### src/rtl/trap_filter_pv.sv
// Parametrised trapezoidal (Jordanov) shaper with input/output valid, priming suppression and clear.
// Optional output clamping is enabled by defining TRAP_FILTER_SAT_EN.
module trap_filter_pv #(
    parameter int          ADC_W     = 16,
    parameter int          K         = 10,
    parameter int          L         = 6,
    parameter int unsigned M         = 16,
    parameter int          ACC_W     = 40,
    parameter int          OUT_SHIFT = 4,
    parameter int          OUT_W     = 16
) (
    input  logic                    clk,
    input  logic                    reset,
    input  logic                    clr,
    input  logic                    in_valid,
    input  logic [ADC_W-1:0]        input_data,
    output logic                    out_valid,
    output logic signed [OUT_W-1:0] output_data,
    output logic                    sat
);

    if (K < 1 || L < 1) begin : g_param_check
        $error("trap_filter_pv: K and L must both be >= 1");
    end

    localparam int DEPTH = K + L + 1;
    localparam int CNT_W = $clog2(K + L + 1);
    localparam logic [CNT_W-1:0] PRIME_N = CNT_W'(K + L);
    localparam logic signed [ACC_W-1:0] M_S = ACC_W'(M);
`ifdef TRAP_FILTER_SAT_EN
    localparam logic signed [ACC_W-1:0] Y_MAX = {{(ACC_W-OUT_W+1){1'b0}}, {(OUT_W-1){1'b1}}};
    localparam logic signed [ACC_W-1:0] Y_MIN = ~Y_MAX;
`endif

    // dly_q[0] holds the newest accepted sample, dly_q[i] the sample i acceptances back
    logic [ADC_W-1:0]        dly_q [DEPTH];
    logic [ADC_W-1:0]        dly_d [DEPTH];
    logic [CNT_W-1:0]        cnt_q, cnt_d;
    logic [4:0]              vld_q, vld_d;
    logic [4:0]              prm_q, prm_d;
    logic signed [ACC_W-1:0] d_q, d_d;
    logic signed [ACC_W-1:0] p_q, p_d;
    logic signed [ACC_W-1:0] md_q, md_d;
    logic signed [ACC_W-1:0] r_q, r_d;
    logic signed [ACC_W-1:0] s_q, s_d;
    logic                    out_valid_q, out_valid_d;
    logic signed [OUT_W-1:0] output_data_q, output_data_d;
    logic                    sat_q, sat_d;
`ifdef TRAP_FILTER_SAT_EN
    logic signed [ACC_W-1:0] y;
`endif

    function automatic logic signed [ACC_W-1:0] ext(input logic [ADC_W-1:0] x);
        return signed'(ACC_W'(x));
    endfunction

    always_comb begin
        for (int i = 0; i < DEPTH; i++) dly_d[i] = dly_q[i];
        cnt_d         = cnt_q;
        vld_d         = {vld_q[3:0], 1'b0};
        prm_d         = {prm_q[3:0], 1'b0};
        d_d           = ext(dly_q[0]) - ext(dly_q[K]) - ext(dly_q[L]) + ext(dly_q[K+L]);
        p_d           = vld_q[1] ? p_q + d_q : p_q;
        md_d          = d_q * M_S;
        r_d           = p_q + md_q;
        s_d           = vld_q[3] ? s_q + r_q : s_q;
        out_valid_d   = vld_q[4] & prm_q[4];
        output_data_d = output_data_q;
        sat_d         = sat_q;
`ifdef TRAP_FILTER_SAT_EN
        y = s_q >>> OUT_SHIFT;
`endif

        if (in_valid) begin
            dly_d[0] = input_data;
            for (int i = 1; i < DEPTH; i++) dly_d[i] = dly_q[i-1];
            vld_d[0] = 1'b1;
            prm_d[0] = (cnt_q == PRIME_N);
            if (cnt_q != PRIME_N) cnt_d = cnt_q + 1'b1;
        end

        // Output regs follow every stage-5 sample, primed or not; out_valid is the qualifier
        if (vld_q[4]) begin
`ifdef TRAP_FILTER_SAT_EN
            if (y > Y_MAX) begin
                output_data_d = Y_MAX[OUT_W-1:0];
                sat_d         = 1'b1;
            end else if (y < Y_MIN) begin
                output_data_d = Y_MIN[OUT_W-1:0];
                sat_d         = 1'b1;
            end else begin
                output_data_d = y[OUT_W-1:0];
                sat_d         = 1'b0;
            end
`else
            output_data_d = OUT_W'(s_q >>> OUT_SHIFT);
            sat_d         = 1'b0;
`endif
        end

        if (clr) begin
            for (int i = 0; i < DEPTH; i++) dly_d[i] = '0;
            cnt_d         = '0;
            vld_d         = '0;
            prm_d         = '0;
            d_d           = '0;
            p_d           = '0;
            md_d          = '0;
            r_d           = '0;
            s_d           = '0;
            out_valid_d   = 1'b0;
            output_data_d = '0;
            sat_d         = 1'b0;
        end
    end

    always_ff @(posedge clk) begin
        if (!reset) begin
            for (int i = 0; i < DEPTH; i++) dly_q[i] <= '0;
            cnt_q         <= '0;
            vld_q         <= '0;
            prm_q         <= '0;
            d_q           <= '0;
            p_q           <= '0;
            md_q          <= '0;
            r_q           <= '0;
            s_q           <= '0;
            out_valid_q   <= 1'b0;
            output_data_q <= '0;
            sat_q         <= 1'b0;
        end else begin
            for (int i = 0; i < DEPTH; i++) dly_q[i] <= dly_d[i];
            cnt_q         <= cnt_d;
            vld_q         <= vld_d;
            prm_q         <= prm_d;
            d_q           <= d_d;
            p_q           <= p_d;
            md_q          <= md_d;
            r_q           <= r_d;
            s_q           <= s_d;
            out_valid_q   <= out_valid_d;
            output_data_q <= output_data_d;
            sat_q         <= sat_d;
        end
    end

    assign out_valid   = out_valid_q;
    assign output_data = output_data_q;
    assign sat         = sat_q;

endmodule
### config.mk
export PLATFORM = asap7
export DESIGN_NAME = trap_filter_pv
export DESIGN_NICKNAME = d
export VERILOG_FILES = /design/src/rtl/trap_filter_pv.sv
export SDC_FILE = /design/constraint.sdc
export NUM_CORES = 1
export LEC_CHECK = 0
export BUFFER_PORTS_ARGS = -buffer_cell BUFx2_ASAP7_75t_R
export CORE_ASPECT_RATIO = 1.25
export CORE_MARGIN = 2
export CORE_UTILIZATION = 57
export CORNER = WC
export CTS_CLUSTER_SIZE = 10
export DETAILED_ROUTE_END_ITERATION = 6
export MAX_ROUTING_LAYER = M5
export PLACE_DENSITY = 0.79
export SYNTH_ARGS = -nofsm -noshare
export SYNTH_HDL_FRONTEND = slang
export SYNTH_SLANG_ARGS = --single-unit
### constraint.sdc
# times in ps, capacitances in fF
create_clock -name clk -period 920 [get_ports clk]
set_input_delay 184 -clock clk [delete_from_list [all_inputs] [get_ports clk]]
set_output_delay 184 -clock clk [all_outputs]
set_load 5 [all_outputs]
Word-level counts from Yosys, hierarchy flattened

Memory sizes are Yosys's and may differ from the RTL's.
Cells that the tools add are included.

Equal/unequal tests: 2
Reduce and logical (&&, ||, !) cells: 3
Add/subtract/negate cells: 7
Bitwise gates (word level): 20
Multiplexer cells: 22

Operators with widths:

| cell                                          | number |
|---|---|
| 2-to-1 mux 272 bit                            | 2 |
| 2-to-1 mux 16 bit                             | 17 |
| adder 40 bit                                  | 3 |
| adder 18 x 17 -> 19 bit                       | 1 |
| subtractor 17 x 17 -> 18 bit                  | 1 |
| OR 1 bit                                      | 17 |
| subtractor 16 x 16 -> 17 bit                  | 1 |
| adder 5 x 1 -> 5 bit (second input constant)  | 1 |
| equality test 5 bit (second input constant)   | 1 |
| inequality test 5 bit (second input constant) | 1 |
| 2-to-1 mux 1 bit                              | 3 |
| OR reduction 3 bit                            | 1 |
| NOT 1 bit                                     | 2 |
| AND reduction 2 bit                           | 1 |
| OR reduction 2 bit                            | 1 |
| AND 1 bit                                     | 1 |

Bits in writable memories: 272
Memories kept: 1
Output and inout port bits: 18
Bits in registers: 232

Memories:

| name  | depth | width | read ports | clocked after Yosys merged registers in | write ports | line | text |
|---|---|---|---|---|---|---|---|
| dly_q | 17    | 16    | 17         | 0                                       | 17          | 36   | `logic [ADC_W-1:0] dly_q [DEPTH];` |

Logic depth before layout (Yosys ltp)

An unclocked memory read counts as a cell.

Depth after elaboration: 4
Depth in mapped cells: 19

Worst setup path after synthesis

No wires, ideal clock.

Path kind: reg2reg
Start point: mem dly_q[10][0], in the netlist dly_q[0][160]
End point: reg d_q[16]
Path buffers: 0
Data required time: 891.4 ps
Cell stages (with the launch flop): 20
Path slack: -55.6 ps
Arrival: 947.0 ps
Path through: DFFHQNx1 INVx1 AND2x2 FAx1 OR2x2 AO221x1 AND3x1 OA211x2 OA21x2 NOR2x1 XNOR2x2 FAx1 XOR2x2 INVx1 OR4x1 AO21x1 AND4x1 OR4x1 NOR3x1 AO21x1

RTL lines:

| item                   | line | text |
|---|---|---|
| start: declaration     | 36   |  |
| end signal: assignment | 123  | `d_q <= '0;` |
| end signal: assignment | 136  | `d_q <= d_d;` |
| end: declaration       | 41   | `logic signed [ACC_W-1:0] d_q, d_d;` |

==> flow_metrics.py <==
metrics = {
    "run_status": {
        "status": "complete, but fails checks",
        "violations": "setup timing",
    },
    "clock_tree": {
        "root_buffer": "BUFx8",
        "hold_buffers": 0,
        "clk_pin_slew_ps": 17,
        "cts_made_buffers": 45,
        "clockBufferDepth": 3,
        "cts_tree": "built",
        "clk_latency_ps": 136,
        "clkSinkCount": 398,
        "htreeDepth": 2,
    },
    "finish": {
        "nets": 2097,
        "mostFrequentLayoutCell": "DFFHQNx1",
        "final_cell_mix": "DFFHQNx1 (395), NAND2x1 (336), OA211x2 (312), INVx1 (223), BUFx2 (101)",
        "syn_to_final_growth_pct": -1.06,
        "diodes": 0,
        "drive_above_1_share_pct": 38.0,
    },
    "sta": {
        "layout_setup_ws_ps": -1.51,
        "worst-slew-pin-transition_ps": 253,
        "setup_violations": 1,
        "period_minus_slack_ps": 922,
        "max_freq_mhz": 1090,
        "fin_skew_ps": 13.3,
        "layout_worst_path_cycle_share_pct": 100,
        "max_slew_margin_pct": 20.9,
        "report.final.slew_viol_count": 0,
        "timing.hold.ws_ps": 62.4,
        "rsz0062_at_grt": "true",
        "finalHoldViolations": 0,
    },
    "pwr": {
        "power.density_nw_per_um2": 3670,
        "leakagePower_nw": 3620,
        "peakVddDrop_v": 0.00164,
    },
    "critical_path": {
        "critical_path_arrival_ps": 1027,
        "end_kind": "register",
        "cp-start-kind": "register",
        "critPathKind": "reg2reg",
        "required_ps": 1026,
        "worst-path-max-fanout": 3,
    },
    "floorplanning": {
        "fp.dieW_um": 24.5,
        "die_h_um": 29.7,
        "core-area_um2": 519,
        "ios": 38,
        "rows": 94,
        "initial_core_util_pct": 57.9,
        "die_area_um2": 728,
    },
    "hold_path": {
        "hp-class": "reg2reg",
    },
    "global_routing": {
        "grt_max_degree": 93,
        "first_global_vias": 15800,
        "gr-total-overflow": 0,
        "grt_usage_pct": 9.15,
        "grt_pass1_wl_mm": 7.22,
    },
    "synth": {
        "synth_cell_types": 41,
        "async_flop_share_pct": 0,
        "yosys_most_used_dff": "DFFHQNx1",
        "synth_nets": 2396,
        "ys_ff_latch": 398,
        "ys_seq_area_share_pct": 38.6,
        "syn-cell-area_um2": 301,
        "synth.avg_cell_area_um2": 0.128,
        "ys.warnings.count": 2,
        "syn_inst": 2348,
    },
    "placement": {
        "place_congestion": 0.593,
        "dp_worst_setup_slack_ps": -21.6,
        "place_hpwl_mm": 2.95,
        "port_buffers": 36,
    },
    "detailed_routing": {
        "post_drt_wl_per_cell_um": 1.92,
        "drt_first_pass_iters": 6,
        "drc": 0,
        "ant_nets": 0,
        "wl_mm": 4.32,
        "drt_iter0_drc": 515,
        "routed_via_density": 7.37,
        "num_vias": 16600,
    },
    "job": {
        "cap_violations": 0,
    },
}
-- sequential cells by signal, indices dropped and copies added, names as in the netlist --
signal,cells
dly_q,272
p_q,20
r_q,20
s_q,20
d_q,18
md_q,16
output_data,16
cnt_q,5
prm_q,5
vld_q,5
out_valid,1
-- stage by stage --
step | instances | total power, W | util [%] | instance area [um2] | setup TNS (ps)
after detailed placement | 2169 | 0.000660 | 53.9 | 280 | -38.6
after global placement | 2169 | 0.000657 | 53.9 | 280 | -22.7
final | 2257 | 0.00109 | 57.3 | 297 | -1.51
after CTS | 2244 | 0.00109 | 57.0 | 296 | -8.81
after floorplan | 2348 | 0.000648 | - | 301 | -164
after global routing | 2257 | 0.00112 | 57.3 | 297 | -82.3
-- worst paths after layout --
kind / startpoint / to / slack, ps / cells past startpoint
setup / recovery: dly_q[0][160] / d_q[16] / -2 / 20
hold / removal: prm_q[0] / prm_q[1] / 62 / 1
setup reg to reg: dly_q[0][160] / d_q[16] / -2 / 20
hold reg to reg: prm_q[0] / prm_q[1] / 62 / 1
-- power breakdown --
group	leakage, nW	switching [W]	internal (W)
combinational	2250	0.0000904	0.000115
sequential	1040	0.0000185	0.000431
clock	335	0.000158	0.000275
-- Yosys cell counts, types with 7 or more instances --
cell	number	share of area [%]
INVx1	225	3.3
BUFx2	440	11
AND4x1	10	0.34
AOI21x1	15	0.58
NOR2x1	52	1.5
NAND2x1	336	9.8
DFFHQNx1	398	39
OR2x2	30	0.87
AND2x2	60	1.7
OR4x1	13	0.44
OR3x1	52	1.5
FAx1	28	1.9
AND3x1	50	1.5
XNOR2x2	73	3.9
XOR2x2	48	2.6
OA21x2	19	0.65
OA211x2	312	12
OAI21x1	39	1.5
AO21x1	28	0.81
MAJx2	48	2.1
AO22x1	7	0.31
AO221x1	7	0.34
-- metal layers --
metal / vias up / routed length (um) / track usage (%)
M4: 79 / 266 / 1.53
M1: 6798 / - / -
M7: - / 0 / -
M5: 0 / 82 / 1.33
M3: 522 / 2330 / 15.6
M2: 9225 / 1640 / 15.4
M6: 0 / 0 / -
-- critical path, stage by stage, from the launching register on --
cell and delay [ps]:
DFFHQNx1 78, INVx1 23, AND2x2 34, FAx1 34
OR2x2 47, AO221x1 48, AND3x2 33, BUFx3 26
OA211x2 49, OA21x2 41, NOR2x1 18, XNOR2x2 58
FAx1 86, XOR2x2 68, INVx2 13, OR4x1 50
AO21x1 43, AND4x1 33, OR4x1 64, NOR3x1 19
AO21x1 26
-- area by class of cell --
class / instances / area, um2
fillers: 2416 / 222
multi-input cells: 1277 / 142
flip-flops and latches: 398 / 116
clock buffers: 66 / 15.8
inverters: 225 / 9.90
repair buffers: 101 / 8.03
well taps: 188 / 5.48
clock inverters: 1 / 0.146
tie cells: 1 / 0.0437
-- what timing repair did --
| action | 4_1_cts | 5_1_grt |
|---|---|---|
| gates resized for setup | 1 | 3 |
| gates cloned | 0 | 0 |
| pin swaps | 10 | 22 |
| setup buffers | 8 | 13 |
| setup endpoints to repair | 5 | 5 |
-- cell families (layout without fill, tap and decap cells) --
group	count (synthesis)	after routing	share of synthesized area, %
AOI/OAI and AO/OA	461	461	18.3
xor gates and xnor gates	123	123	6.57
adders and majority gates	76	76	4.00
buffers and inverters	672	393	14.2
DFF	398	398	38.6
other	1	1	0.0146
and+or+nand+nor	617	617	18.3
Note: power is estimated with default switching activity, not from simulation.
